File: src/rtl/alloc_base_tracker.sv
// alloc_base_tracker
// Watches the commit stream for calls into the allocator routine, follows
// nested call depth until the allocator's own return, and then emits a
// one-cycle write strobe carrying the returned pointer (a0) toward the
// allocation-base circular buffer.
//
// Commit interface: commit_valid_i qualifies every other commit_* input and
// a0_i for that cycle only. There is no ready/back-pressure; a commit with
// commit_valid_i=1 is always consumed on the rising clock edge. When
// commit_valid_i=0, all other commit inputs are don't-care.
module alloc_base_tracker #(
   parameter logic [31:0] MALLOC_ADDR = 32'h0000_0000,
   parameter int          DEPTH_W     = 4,
   parameter int          CNT_W       = 16
) (
   input  logic              clk_i,
   input  logic              rst_ni,
   input  logic              flush_i,
   input  logic              commit_valid_i,
   input  logic              commit_is_call_i,
   input  logic              commit_is_ret_i,
   input  logic [31:0]       commit_target_i,
   input  logic [31:0]       a0_i,
   output logic              en_write_o,
   output logic [31:0]       base_addr_o,
   output logic              busy_o,
   output logic              lost_o,
   output logic [CNT_W-1:0]  alloc_cnt_o
);

   typedef enum logic [1:0] {
      ST_IDLE     = 2'd0,
      ST_IN_ALLOC = 2'd1,
      ST_EMIT     = 2'd2
   } state_e;

   localparam logic [DEPTH_W-1:0] DEPTH_ONE = {{(DEPTH_W-1){1'b0}}, 1'b1};
   localparam logic [DEPTH_W-1:0] DEPTH_MAX = {DEPTH_W{1'b1}};
   localparam logic [CNT_W-1:0]   CNT_ONE   = {{(CNT_W-1){1'b0}}, 1'b1};
   localparam logic [CNT_W-1:0]   CNT_MAX   = {CNT_W{1'b1}};

   state_e             state_q, state_d;
   logic [DEPTH_W-1:0] depth_q, depth_d;
   logic [31:0]        base_q, base_d;
   logic               lost_q, lost_d;
   logic [CNT_W-1:0]   cnt_q, cnt_d;

   // A commit flagged as both call and return is treated as a return only.
   logic is_ret, is_call, is_alloc_call;
   assign is_ret        = commit_valid_i & commit_is_ret_i;
   assign is_call       = commit_valid_i & commit_is_call_i & ~commit_is_ret_i;
   assign is_alloc_call = is_call & (commit_target_i == MALLOC_ADDR);

   // Next-state and datapath update; every target defaults to hold.
   always_comb begin
      state_d = state_q;
      depth_d = depth_q;
      base_d  = base_q;
      lost_d  = lost_q;
      cnt_d   = cnt_q;
      unique case (state_q)
         ST_IDLE: begin
            if (is_alloc_call) begin
               state_d = ST_IN_ALLOC;
               depth_d = '0;
            end
         end
         ST_IN_ALLOC: begin
            if (is_ret) begin
               if (depth_q != '0) begin
                  depth_d = depth_q - DEPTH_ONE;
               end else if (a0_i == 32'h0) begin
                  // Allocator returned NULL: nothing to record.
                  state_d = ST_IDLE;
               end else begin
                  state_d = ST_EMIT;
                  base_d  = a0_i;
                  // Counted on entry so the count already includes the
                  // strobe that is visible in EMIT.
                  if (cnt_q != CNT_MAX) cnt_d = cnt_q + CNT_ONE;
               end
            end else if (is_call) begin
               if (depth_q == DEPTH_MAX) begin
                  // Depth counter would overflow: give up on this allocation.
                  state_d = ST_IDLE;
                  depth_d = '0;
                  lost_d  = 1'b1;
               end else begin
                  depth_d = depth_q + DEPTH_ONE;
               end
            end
         end
         ST_EMIT: begin
            // Back-to-back allocations: a new allocator call in the strobe
            // cycle starts tracking immediately.
            if (is_alloc_call) begin
               state_d = ST_IN_ALLOC;
               depth_d = '0;
            end else begin
               state_d = ST_IDLE;
            end
         end
         default: begin
            state_d = ST_IDLE;
            depth_d = '0;
         end
      endcase
   end

   // State registers; flush clears everything like reset and wins over commits.
   always_ff @(posedge clk_i or negedge rst_ni) begin
      if (!rst_ni) begin
         state_q <= ST_IDLE;
         depth_q <= '0;
         base_q  <= '0;
         lost_q  <= 1'b0;
         cnt_q   <= '0;
      end else if (flush_i) begin
         state_q <= ST_IDLE;
         depth_q <= '0;
         base_q  <= '0;
         lost_q  <= 1'b0;
         cnt_q   <= '0;
      end else begin
         state_q <= state_d;
         depth_q <= depth_d;
         base_q  <= base_d;
         lost_q  <= lost_d;
         cnt_q   <= cnt_d;
      end
   end

   // Outputs come straight from registers only.
   assign en_write_o  = (state_q == ST_EMIT);
   assign busy_o      = (state_q != ST_IDLE);
   assign base_addr_o = base_q;
   assign lost_o      = lost_q;
   assign alloc_cnt_o = cnt_q;

endmodule
File: config.mk
export PLATFORM = asap7
export DESIGN_NAME = alloc_base_tracker
export DESIGN_NICKNAME = d
export VERILOG_FILES = /design/src/rtl/alloc_base_tracker.sv
export SDC_FILE = /design/constraint.sdc
export NUM_CORES = 1
export LEC_CHECK = 0
export ABC_AREA = 1
export BUFFER_PORTS_ARGS = -buffer_cell BUFx2_ASAP7_75t_R
export CAP_MARGIN = 30
export CORE_MARGIN = 1
export CORE_UTILIZATION = 38
export CORNER = BC
export DETAILED_ROUTE_END_ITERATION = 16
export GPL_TIMING_DRIVEN = 0
export PLACE_DENSITY = 0.72
export SLEW_MARGIN = 25
export SYNTH_ARGS = -nofsm -noshare
export SYNTH_HDL_FRONTEND = slang
export SYNTH_SLANG_ARGS = --single-unit
File: constraint.sdc
# times in ps, capacitances in fF
create_clock -name clk_i -period 300 [get_ports clk_i]
set_input_delay 30 -clock clk_i [delete_from_list [all_inputs] [get_ports clk_i]]
set_output_delay 30 -clock clk_i [all_outputs]
set_load 5 [all_outputs]
# == Word level (Yosys, flattened, before mapping) ==
# Index checks and enable logic that the tools add are counted.
# totals
ff_bits,55
latchBits,0
ram_bits,0
mem_bits_ro,0
input_bits,70
out_inout_bits,51
elab_cells,74
n_memories,0
# op_classes
n_addsub,3
n_mul,0
div_mod_pow,0
order_cmp,0
n_eq_ne,13
shift,0
n_mux,32
bitwise_logic,5
reduce_logical,16
# ops
op,n
32-bit two-way mux,5
16-bit two-way mux,6
32-bit logical NOT,2
4-bit two-way mux,6
"16-bit by 1-bit adder with 16-bit output, second input constant",1
"16-bit != test, second input constant",1
"4-bit != test, second input constant",4
2-bit two-way mux,7
4-bit AND reduction,3
2-bit nonzero test,6
4-bit case mux with 2 select lines,1
1-bit two-way mux,6
"2-bit != test, second input constant",3
2-bit case mux with 3 select lines,1
5-bit AND reduction,1
"4-bit by 1-bit adder with 4-bit output, second input constant",1
1-bit bitwise AND,4
"4-bit == test, second input constant",1
4-bit nonzero test,1
"4-bit by 1-bit subtractor with 4-bit output, second input constant",1
"3-bit by 1-bit != test with 1-bit output, second input constant",1
"3-bit != test, second input constant",1
3-bit AND reduction,1
"2-bit by 1-bit == test with 1-bit output, second input constant",1
other kinds (4),4

# == Depth between registers and ports, before layout ==
# Gate-level depths: netlist (run 1).
# logic_depth
depth_word,7
mapped_depth,10

# == Worst setup path after synthesis (run 1) ==
# No wires, ideal clock.
# synth_timing
path_kind,register to register
startpoint,"reg cnt_q[0], in the netlist alloc_cnt_o[0]"
endpoint,"reg cnt_q[14], in the netlist alloc_cnt_o[14]"
setup_ps,14.9
t_arrival_ps,219.4
required_time_ps,285.1
setup_slack_ps,65.7
path_stages_with_launch,11
n_path_buf,1
period_less_slack_ps,234.3
path_cell_list,DFFASRHQNx1 > NOR2x2 > NAND3x2 > NOR2x2 > NAND2x2 > NOR2x2 > NAND2x2 > NAND2x2 > BUFx12f > NAND2x2 > NAND2x2
# synth_between
elab_chain_cells,7
elab_cells_between_ends,10
classes_between,add/sub (1); eq/ne (1); mux (6); reduce/logical (2)
# synth_lines
item,line_no,source
start: declaration,46,"logic [CNT_W-1:0] cnt_q, cnt_d;"
start signal: assignment,129,cnt_q <= cnt_d;
16-bit by 1-bit adder with 16-bit output,80,if (cnt_q != CNT_MAX) cnt_d = cnt_q + CNT_ONE;
16-bit two-way mux,80,
16-bit two-way mux,72,end else if (a0_i == 32'h0) begin
16-bit two-way mux,70,if (depth_q != '0) begin
16-bit two-way mux,69,if (is_ret) begin
16-bit two-way mux,61,unique case (state_q)
16-bit two-way mux,118,end else if (flush_i) begin
# Several ways; a longest one is shown, not always the timed one. The select of a mux whose other input is x is not followed.
# A chain may end at the register's enable or synchronous reset.

# == Final worst setup path (run 1) ==
# layout_timing
startpoint,"reg cnt_q[0], in the netlist alloc_cnt_o[0]"
endpoint,"reg cnt_q[1], in the netlist alloc_cnt_o[1]"
# The elaborated chain is that of the path after synthesis.

==> impl_results.md, run 1 <==
- Fin crit period: 257 ps
- Area Growth Syn to Fin: 31.5%
- Number of vias after detailed routing: between 4000 and 5000
- Worst rel slew slack: 35.4%
- Combined global-route utilization of all metal layers: 7.23%
- Violation count after the first detailed-routing iteration: approximately 70
- Final setup margin: 42.9 ps
- Skew-Pair Late Insertion Delay: approximately 46 ps
- Number of buffers added by the clock tree synthesis step: 5
- Hold/Removal Path Class: input port to flip-flop
- Layout Cells excl Fill: 723
- CTS tree: done
- Worst-case vdd ir drop: 2.39 mV
- Core outline area: 142 µm²
- First-pass GRT wire length: 1880 µm
- Required time of the critical path: around 330 ps
- Proportion of synthesized chip area in sequential cells: 38.0%
- Startpoint of the worst-slack reg-to-reg timing path: alloc_cnt_o[0]
- Placed Area: between 60 and 70 µm²
- Starting density of the core: 38.7%
- Clock-pin slew reported for the worst setup and hold paths after clock tree synthesis: 25 ps
- Number of diodes: 0
- Gates resized, CTS repair: 0
- Hold Worst Slack: 4.85 ps
- Final Cell Area: 72.1 µm²
- Via count of the first global-routing pass: 4092
- Critical register-to-register path endpoint: alloc_cnt_o[1]
- Count of port buffers added during placement: 120
- Cell count after synthesis: approximately 420
- Wirelength, routed: 1150 µm
- Static leakage: 36.7 nW
- Max Fanout on Critical Path: 10
- Routed WL per cell: about 1.6 µm
- Critical path startpoint category: flip-flop
- Number of levels the H-tree was split into: 2
- # rows: between 40 and 50
- Fmax: 3890 MHz
- Synthesized flop and latch total: 55
- Aggregate negative setup slack: 0 ps
- Leading cell types in the layout, fill and taps excluded: 161 x BUFx2, 93 x NOR2x1, 58 x INVx1, 56 x NAND2x1
- Internal reg-to-reg setup slack: 43 ps
- Setup repair after global routing missed its margin: no
- GRT overflow: 0
- Critical Path AT: 290 ps
- Distinct cell type count after synthesis: 27
- Portion of the clock cycle consumed by the worst path in the final layout: between 80% and 90%
- Half-perimeter wire length after detailed placement: 882 µm
- Nature of the critical path endpoint: flip-flop
- Final Max Tran Viols: 0
- Power per unit of standard cell area: 5550 mW/mm²
- Type of the worst setup path: flip-flop to flip-flop
- Cell area after technology mapping: 54.8 µm²
- Count of antenna-violating nets left after detailed routing: 0
- Mean number of vias per cell: roughly 5.8
- Synth Area per Inst: ~0.13 µm²
- Vertical die dimension: 14.0 µm
- Hold Crit Endpoint: state_q[1]
- Share of layout cells above drive strength 1: 34.8%
- Outcome: completed
- Setup slack after placement: 48.2 ps
- Worst-Margin Slew: 207 ps
- Maximum number of pins on one net before global-route repair: 56
- Maximum clock path buffer count: 2
- Most common cell after layout, fill and taps aside: BUFx2
- Synthesis warning total: 1
- Pre-Repair DR Iteration Count: 4
- # IOs: 121
- Cell at the root of the clock tree: BUFx4
- Hold Startpoint: flush_i
- MaxCap Viol Count: 0
- Sinks on Clock Net: 55
- DRC violation count after routing: 0
- Area of the die: 196 µm²
- Final setup violation count: 0
- Total number of nets in the final design: 704
- Final Wtd Congestion: 0.559
- Final Hold Viols: 0
- Hold depth: 3
- Worst reg-to-reg path cell count: 10
- Die X: 14.0 µm
- Maximum clock skew at final layout: around 3.8 ps
- Placed insts: 683
[state kept, by name, indices dropped and copies added (netlist names)]
signal,flops
alloc_cnt_o,16
state_q,2
lost_o,1
base_addr_o,32
depth_q,4
[repair_timing]
action,4_1_cts,5_1_grt
setup buffers,0,0
hold buffers,32,0
hold endpoints to repair,32,0
[worst max-delay path: stages (launching register included)]
cell and delay, ps:
DFFASRHQNx1 58, NOR2x2 20, NAND3x2 18, NOR2x2 17, NAND2x2 15, NOR2x2 13, NAND2x2 22, NAND2x2 32
BUFx12f 23, NAND2x2 9, NAND2x2 7
[worst max path at each step]
stage | start | to | depth (start not counted)
floorplan | alloc_cnt_o[0] | alloc_cnt_o[14] | 10
global placement | alloc_cnt_o[1] | alloc_cnt_o[13] | 10
detailed placement | alloc_cnt_o[1] | alloc_cnt_o[3] | 10
global route | alloc_cnt_o[1] | alloc_cnt_o[14] | 10
CTS | alloc_cnt_o[1] | alloc_cnt_o[14] | 10
finish | alloc_cnt_o[0] | alloc_cnt_o[1] | 10
[where the power goes]
part	switching, W	internal [W]	leakage (nW)	total [W]
clock	0.000103	0.0000496	0.634	0.000153
combinational	0.0000567	0.0000371	30.6	0.0000938
sequential	0.00000260	0.000151	5.48	0.000154
total	0.000162	0.000238	36.7	0.000400
[metrics by stage]
step | total power, W | utilization, %
final | 0.000400 | 50.8
after global routing | 0.000417 | 50.8
after CTS | 0.000405 | 50.8
after detailed placement | 0.000243 | 48.3
after global placement | 0.000243 | 48.3
after floorplan | 0.000206 | -
[synth_stat cells]
master,n,area share (%)
BUFx2,9,1.2
NOR2x2,3,0.80
INVx1,58,4.6
AND2x2,6,0.96
INVx4,1,0.16
AOI22x1,1,0.27
OR3x1,1,0.16
AND4x1,1,0.19
AOI21x1,10,2.1
NAND3x1,21,6.1
BUFx12f,1,0.48
DFFASRHQNx1,55,38
TIEHIx1,1,0.080
AND5x1,1,0.21
AO21x1,40,6.4
NOR3x1,3,0.88
NAND2x2,24,6.4
OR4x1,3,0.56
NAND2x1,56,8.9
OAI21x1,11,2.3
INVx3,1,0.13
INVx2,4,0.43
AND3x1,5,0.80
NOR2x1,93,15
OA21x2,8,1.5
XOR2x2,3,0.88
NAND3x2,1,0.53
[cells by family (layout without fill, tap and decap cells)]
family	Yosys count	in the layout	synth area share [%]
DFF	55	55	38.0
and+or+nand+nor	218	218	41.4
other	1	55	0.0798
xor gates and xnor gates	3	3	0.878
buffers and inverters	74	234	7.02
AOI/OAI and AO/OA	70	70	12.6
[per-layer routing]
metal	track usage (%)	vias to the layer above	wire, µm
M5	1.59	0	31
M4	3.70	37	158
M6	0	0	0
M2	16.4	2238	441
M1	-	1670	-
M3	13.7	249	514
M7	0	-	0
[area by class of cell]
| class | count | area (µm²) |
|---|---|---|
| tap | 88 | 2.57 |
| clock inverter | 3 | 0.729 |
| timing repair buffer | 152 | 11.1 |
| sequential | 55 | 20.8 |
| inverter | 64 | 2.93 |
| fill | 719 | 69.7 |
| clock buffer | 5 | 0.510 |
| multi-input combinational | 291 | 30.1 |
| buffer | 10 | 0.919 |
| tie | 55 | 2.41 |
(Power assumes the default switching activity.)
==> inputs of run 2 (changes only) <==
Settings changed: BUFFER_PORTS_ARGS -buffer_cell BUFx2_ASAP7_75t_R to unset, DONT_BUFFER_PORTS set to 1, PLACE_DENSITY 0.72 to 0.65.
==> run 2 against run 1 <==
Effect of this change: critical path depth is the same; via count decreased by 7.2%; routed wire length rose by 2.2%; cell count shrank 12%; utilization down 4.5 points; register-to-register slack worse by 4 ps; total power down 6.7%; die area stayed put; count of clock-buffer cells in the layout unchanged; global-route usage up 0.085 points; maximum frequency down 1.4%; critical path type unchanged; largest power group unchanged; highest routed layer unchanged.
==> impl_results.md, run 2 (synthesis gave the netlist of run 1 again) <==
- Required time of the critical path: 333 ps (about the same)
- Nature of the critical path endpoint: flip-flop
- Violation count after the first detailed-routing iteration: 163 (+130%)
- Sw Pwr: 0.000151 W (-6.8%)
- Most common cell after layout, fill and taps aside: NOR2x1
- Fin crit period: 261 ps (+3.68 ps)
- DRC violation count after routing: 0 (unchanged)
- Hold/Removal Path Class: input port to flip-flop
- Final Wtd Congestion: 0.580 (+3.8%)
- Area of the die: 196 µm² (unchanged)
- Count of port buffers added during placement: 0 (-100%)
- Core outline area: 142 µm² (unchanged)
- Half-perimeter wire length after detailed placement: 836 µm (-5.2%)
- Outcome: completed
- Critical path startpoint category: flip-flop
- Hold Worst Slack: 5.26 ps (+0.414 ps)
- Max Fanout on Critical Path: 10 (unchanged)
- Leading cell types in the layout, fill and taps excluded: 93 x NOR2x1, 76 x BUFx2, 58 x INVx1, 56 x NAND2x1
- # rows: 44 (unchanged)
- Type of the worst setup path: flip-flop to flip-flop
- CTS tree: done
- Power per unit of standard cell area: 5690 mW/mm² (+2.4%)
- WL M4: 159 µm (+0.63%)
- Routed WL per cell: 1.84 µm (+16%)
- Worst-case vdd ir drop: 2.28 mV (-4.7%)
- Placed insts: 563 (-18%)
- Portion of the clock cycle consumed by the worst path in the final layout: 86.9% (+1.2 points)
- Cell at the root of the clock tree: BUFx4
- Final Hold Viols: 0 (unchanged)
- Largest register FFs: 32 (unchanged)
- Internal power consumption: 0.000222 W (-6.6%)
- GRT overflow: 0 (unchanged)
- Skew-Pair Late Insertion Delay: 46 ps (about the same)
- Number of diodes: 0 (unchanged)
- Final setup violation count: 0 (unchanged)
- Clock-pin slew reported for the worst setup and hold paths after clock tree synthesis: 26 ps (about the same)
- Maximum clock skew at final layout: 3.57 ps (-0.218 ps)
- Number of buffers added by the clock tree synthesis step: 5 (unchanged)
- Fmax: 3830 MHz (-1.4%)
- Maximum clock path buffer count: 2 (unchanged)
- Die X: 14.0 µm (unchanged)
- Total routed wire length on the M2 layer: 431 µm (-2.3%)
- First-pass GRT wire length: 1860 µm (-0.80%)
- Setup repair after global routing missed its margin: no
- Fill cells: 720 (+0.14%)
- Area Growth Syn to Fin: 19.8%
- # IOs: 121 (unchanged)
- Worst-Margin Slew: 204 ps (-2.58 ps)
- Post-CTS setup-driven buffer insertion count: 0 (unchanged)
- Layout Cells excl Fill: 638 (-12%)
- Final Max Tran Viols: 0 (unchanged)
- Total number of nets in the final design: 619 (-12%)
- Vertical die dimension: 14.0 µm (unchanged)
- Aggregate negative setup slack: 0 ps (unchanged)
- Count of antenna-violating nets left after detailed routing: 0 (unchanged)
- Maximum number of pins on one net before global-route repair: 56 (unchanged)
- Logic gate share of total power: 18.0% (-5.4 points)
- Internal reg-to-reg setup slack: 39 ps (-4 ps)
- Critical Path AT: 293 ps (+4 ps)
- Mean number of vias per cell: 6.10 (+5.1%)
- Number of vias after detailed routing: 3891 (-7.2%)
- Gates resized, CTS repair: 0 (unchanged)
- Share of layout cells above drive strength 1: 24.7% (-10 points)
- Wirelength, routed: 1170 µm (+2.2%)
- Sw Share: 40.5% (-0.048 points)
- Pre-Repair DR Iteration Count: 4 (unchanged)
- Starting density of the core: 38.7% (unchanged)
- Static leakage: 32.7 nW (-11%)
- Clock share of power: 40.8% (+2.6 points)
- M3 routed wirelength: 537 µm (+4.5%)
- Number of levels the H-tree was split into: 2 (unchanged)
- Via count of the first global-routing pass: 3829 (-6.4%)
- MaxCap Viol Count: 0 (unchanged)
- Sinks on Clock Net: 55 (unchanged)
- Proportion of power drawn by flip-flops and latches: 41.2% (+2.8 points)
- Worst rel slew slack: 36.2% (+0.81 points)
- Combined global-route utilization of all metal layers: 7.31% (+0.085 points)
run 2: cell types whose count changed in the layout (fill, tap and decap cells not counted), sizes merged:
cell / before / now
BUF: 167 / 82
CKINVDC: 2 / 1
INV: 65 / 66
run 2: worst paths after layout:
kind,from,to,cells past startpoint
max,alloc_cnt_o[2],alloc_cnt_o[14],10
min,a0_i[9],base_addr_o[9],3
max reg2reg,alloc_cnt_o[2],alloc_cnt_o[14],10
min reg2reg,depth_q[1],depth_q[1],2
max in group asynchronous,rst_ni,base_addr_o[20],1
min in group asynchronous,rst_ni,alloc_cnt_o[9],1
run 2: timing repair:
item,4_1_cts,5_1_grt
hold buffers,67,0
hold endpoints to repair,89,0
endpoints found under the setup margin,0,0
run 2: worst max-delay path, stage by stage (launching register included):
cell         delay, ps
DFFASRHQNx1         56
INVx3               23
NAND3x2             18
NOR2x2              16
NAND2x2             15
NOR2x2              13
NAND2x2             23
NAND2x2             33
BUFx12f             25
NAND2x2              9
NAND2x2             10
run 2: per-stage QoR:
step / area [µm²] / util [%] / worst slack (ps) / total power (W)
3_3_place_gp: 59.7 / 42.1 / 47.2 / 0.000210
4_1_cts: 65.7 / 46.3 / 39.3 / 0.000378
2_1_floorplan: 57.2 / - / 65.7 / 0.000206
5_1_grt: 65.7 / 46.3 / 28.3 / 0.000388
3_5_place_dp: 59.7 / 42.1 / 44.7 / 0.000210
6_report: 65.7 / 46.3 / 39.2 / 0.000374
run 2: per-layer routing:
metal | up-vias | GRT usage [%] | part of all wire [%]
M1 | 1500 | - | -
M2 | 2093 | 16.5 | 37
M3 | 256 | 14.4 | 46
M4 | 42 | 3.01 | 14
M5 | 0 | 1.85 | 3.6
M6 | 0 | 0 | 0
M7 | - | 0 | 0
run 2: area by class of cell:
cell class / count / area [µm²] / area share, %
inverter: 64 / 2.93 / 4.46
clock inverter: 3 / 0.525 / 0.799
tie: 55 / 2.41 / 3.66
buffer: 10 / 0.919 / 1.40
sequential: 55 / 20.8 / 31.7
timing repair buffer: 67 / 4.88 / 7.44
multi-input combinational: 291 / 30.1 / 45.8
clock buffer: 5 / 0.510 / 0.777
tap: 88 / 2.57 / 3.91
run 2: power by group through the flow:
stage | Clock (W) | Combinational (W) | Sequential, W
global route | 0.000164 | 0.0000707 | 0.000154
floorplan | 0 | 0.0000475 | 0.000159
CTS | 0.000157 | 0.0000674 | 0.000154
finish | 0.000152 | 0.0000674 | 0.000154
global placement | 0 | 0.0000508 | 0.000159
detailed placement | 0 | 0.0000512 | 0.000159
==> inputs of run 3 (changes only) <==
Settings changed: REMOVE_ABC_BUFFERS set to 1.
==> run 3 against run 2 <==
Effect of this change: critical path depth down 1; sequential share of layout area increased by 0.18 points; cell count decreased by 1.3%; routed wire length decreased by 4.0%; hold slack gained 0.75 ps; die area did not move; clock skew increased by 1.2 ps; first-iteration DRC count down 44%; maximum frequency shrank 5.2%; total power shrank 0.21%; register-to-register slack worse by 14 ps.
==> impl_results.md, run 3 (synthesis gave the netlist of run 1 again) <==
- Combined global-route utilization of all metal layers: 7.12% (-0.19 points)
- Power per unit of standard cell area: 5710 mW/mm² (+0.37%)
- Cell at the root of the clock tree: BUFx4
- Core outline area: 142 µm² (unchanged)
- Via count of the first global-routing pass: 3756 (-1.9%)
- Number of buffers added by the clock tree synthesis step: 5 (unchanged)
- Total power consumption of the routed design: 0.000373 W (-0.21%)
- Final Cell Area: 65.3 µm² (-0.58%)
- Count of antenna-violating nets left after detailed routing: 0 (unchanged)
- Share of layout cells above drive strength 1: 23.8% (-0.93 points)
- Max Fanout on Critical Path: 24 (+14)
- Max stage delay cell, worst path: DFFASRHQNx1
- Final Max Tran Viols: 0 (unchanged)
- Max incr delay on CP: 53 ps (-3 ps)
- Cell-by-cell trace of the critical path: AND2x2 > NAND3x1 > NOR2x1 > OAI21x1 > NAND2x2 > BUFx16f > NOR2x1 > AO21x1 > BUFx2
- Mean number of vias per cell: 6.12 (+0.38%)
- CTS tree: done
- Pre-Repair DR Iteration Count: 4 (unchanged)
- Skew-Pair Late Insertion Delay: 47 ps (about the same)
- Static leakage: 32.4 nW (-0.79%)
- Final Hold Viols: 0 (unchanged)
- Routed WL per cell: 1.78 µm (-2.8%)
- Nature of the critical path endpoint: flip-flop
- Aggregate negative setup slack: 0 ps (unchanged)
- MaxCap Viol Count: 0 (unchanged)
- Clock-pin slew reported for the worst setup and hold paths after clock tree synthesis: 26 ps (about the same)
- Sinks on Clock Net: 55 (unchanged)
- Number of vias after detailed routing: 3857 (-0.87%)
- Maximum clock path buffer count: 2 (unchanged)
- Largest register FFs: 32 (unchanged)
- Area Growth Syn to Fin: 19.1%
- Family with the most delay on the worst path: simple AND/OR/NAND/NOR gates
- Die X: 14.0 µm (unchanged)
- GRT overflow: 0 (unchanged)
- Outcome: completed
- Leading cell types in the layout, fill and taps excluded: 93 x NOR2x1, 66 x BUFx2, 58 x INVx1
- Most common cell on crit path: NOR2x1
- Total number of nets in the final design: 611 (-1.3%)
- Number of diodes: 0 (unchanged)
- Final setup violation count: 0 (unchanged)
- Fin crit period: 275 ps (+14.3 ps)
- Type of the worst setup path: flip-flop to flip-flop
- Count of port buffers added during placement: 0 (unchanged)
- Placed Area: 59.2 µm² (-0.90%)
- Critical Path AT: 309 ps (+15 ps)
- Wirelength, routed: 1120 µm (-4.0%)
- Worst path buffer plus inverter count: 2 (unchanged)
- Maximum number of pins on one net before global-route repair: 56 (unchanged)
- Hold/Removal Path Class: input port to flip-flop
- # IOs: 121 (unchanged)
- Vertical die dimension: 14.0 µm (unchanged)
- Violation count after the first detailed-routing iteration: 92 (-44%)
- Worst rel slew slack: 39.6% (+3.4 points)
- Starting density of the core: 38.7% (unchanged)
- First-pass GRT wire length: 1820 µm (-2.3%)
- Internal reg-to-reg setup slack: 25 ps (-14 ps)
- Required time of the critical path: 334 ps (about the same)
- Portion of the clock cycle consumed by the worst path in the final layout: 91.7% (+4.8 points)
- Fmax: 3630 MHz (-5.2%)
- Worst-case vdd ir drop: 2.53 mV (+11%)
- DRC violation count after routing: 0 (unchanged)
- Final Wtd Congestion: 0.564 (-2.8%)
- Setup repair after global routing missed its margin: no
- Most common cell after layout, fill and taps aside: NOR2x1
- Worst-Margin Slew: 193 ps (-10.8 ps)
- Fill cells: 739 (+2.6%)
- Maximum clock skew at final layout: 4.75 ps (+1.17 ps)
- # rows: 44 (unchanged)
- Half-perimeter wire length after detailed placement: 790 µm (-5.5%)
- Area of the die: 196 µm² (unchanged)
- Critical path startpoint category: flip-flop
- Number of levels the H-tree was split into: 2 (unchanged)
- Gates resized, CTS repair: 0 (unchanged)
[run 3: cell types whose count changed in the layout (fill, tap and decap cells not counted), sizes merged]
cell	before	now
BUF	82	74
[run 3: power by group]
| group | internal, W | switching (W) |
|---|---|---|
| Clock | 0.0000498 | 0.000102 |
| Sequential | 0.000151 | 0.00000265 |
| Combinational | 0.0000216 | 0.0000457 |
[run 3: stage by stage]
step                      cells  util, %  hold WS [ps]  setup slack, ps
after floorplan             465        -          13.1            -75.1
after global placement      553     41.5          14.2             -127
after detailed placement    554     41.8          14.0             12.3
after CTS                   628     45.9          4.56             7.15
after global routing        630     46.1          3.75             17.9
final                       630     46.1          6.01             24.9
[run 3: tightest hold or removal path, delay by kind of cell]
kind | cells | cell delay (ps)
compound gates | 1 | 14
buf+inv | 2 | 23
[run 3: cell type report]
cell class                 instances  area [µm²]  share of cell area, %
sequential                        55        20.8                   31.9
clock buffer                       5       0.510                  0.782
inverter                          64        2.93                   4.49
tap                               88        2.57                   3.93
multi-input combinational        291        30.1                   46.2
tie                               55        2.41                   3.68
timing repair buffer              69        5.37                   8.22
clock inverter                     3       0.525                  0.804
[run 3: path summary, 6_finish.rpt]
path                                 start         endpoint  depth (start not counted)
max in group asynchronous           rst_ni   base_addr_o[1]                          1
worst max-delay path            depth_q[0]  base_addr_o[13]                          9
min in group asynchronous           rst_ni  alloc_cnt_o[10]                          1
worst min-delay path              a0_i[10]  base_addr_o[10]                          3
worst min register to register  depth_q[1]       depth_q[1]                          2
worst max register to register  depth_q[0]  base_addr_o[13]                          9
[run 3: repair_timing]
action	4_1_cts	5_1_grt
hold buffers	66	0
hold endpoints to repair	99	0
endpoints found under the setup margin	0	16
setup buffers	0	2
[run 3: metal layers]
| metal | global-route usage, % | vias up | wire length, µm |
|---|---|---|---|
| M1 | - | 1484 | - |
| M4 | 3.50 | 47 | 164 |
| M7 | 0 | - | 0 |
| M3 | 13.7 | 259 | 506 |
| M2 | 16.0 | 2067 | 414 |
| M6 | 0 | 0 | 0 |
| M5 | 1.72 | 0 | 39 |
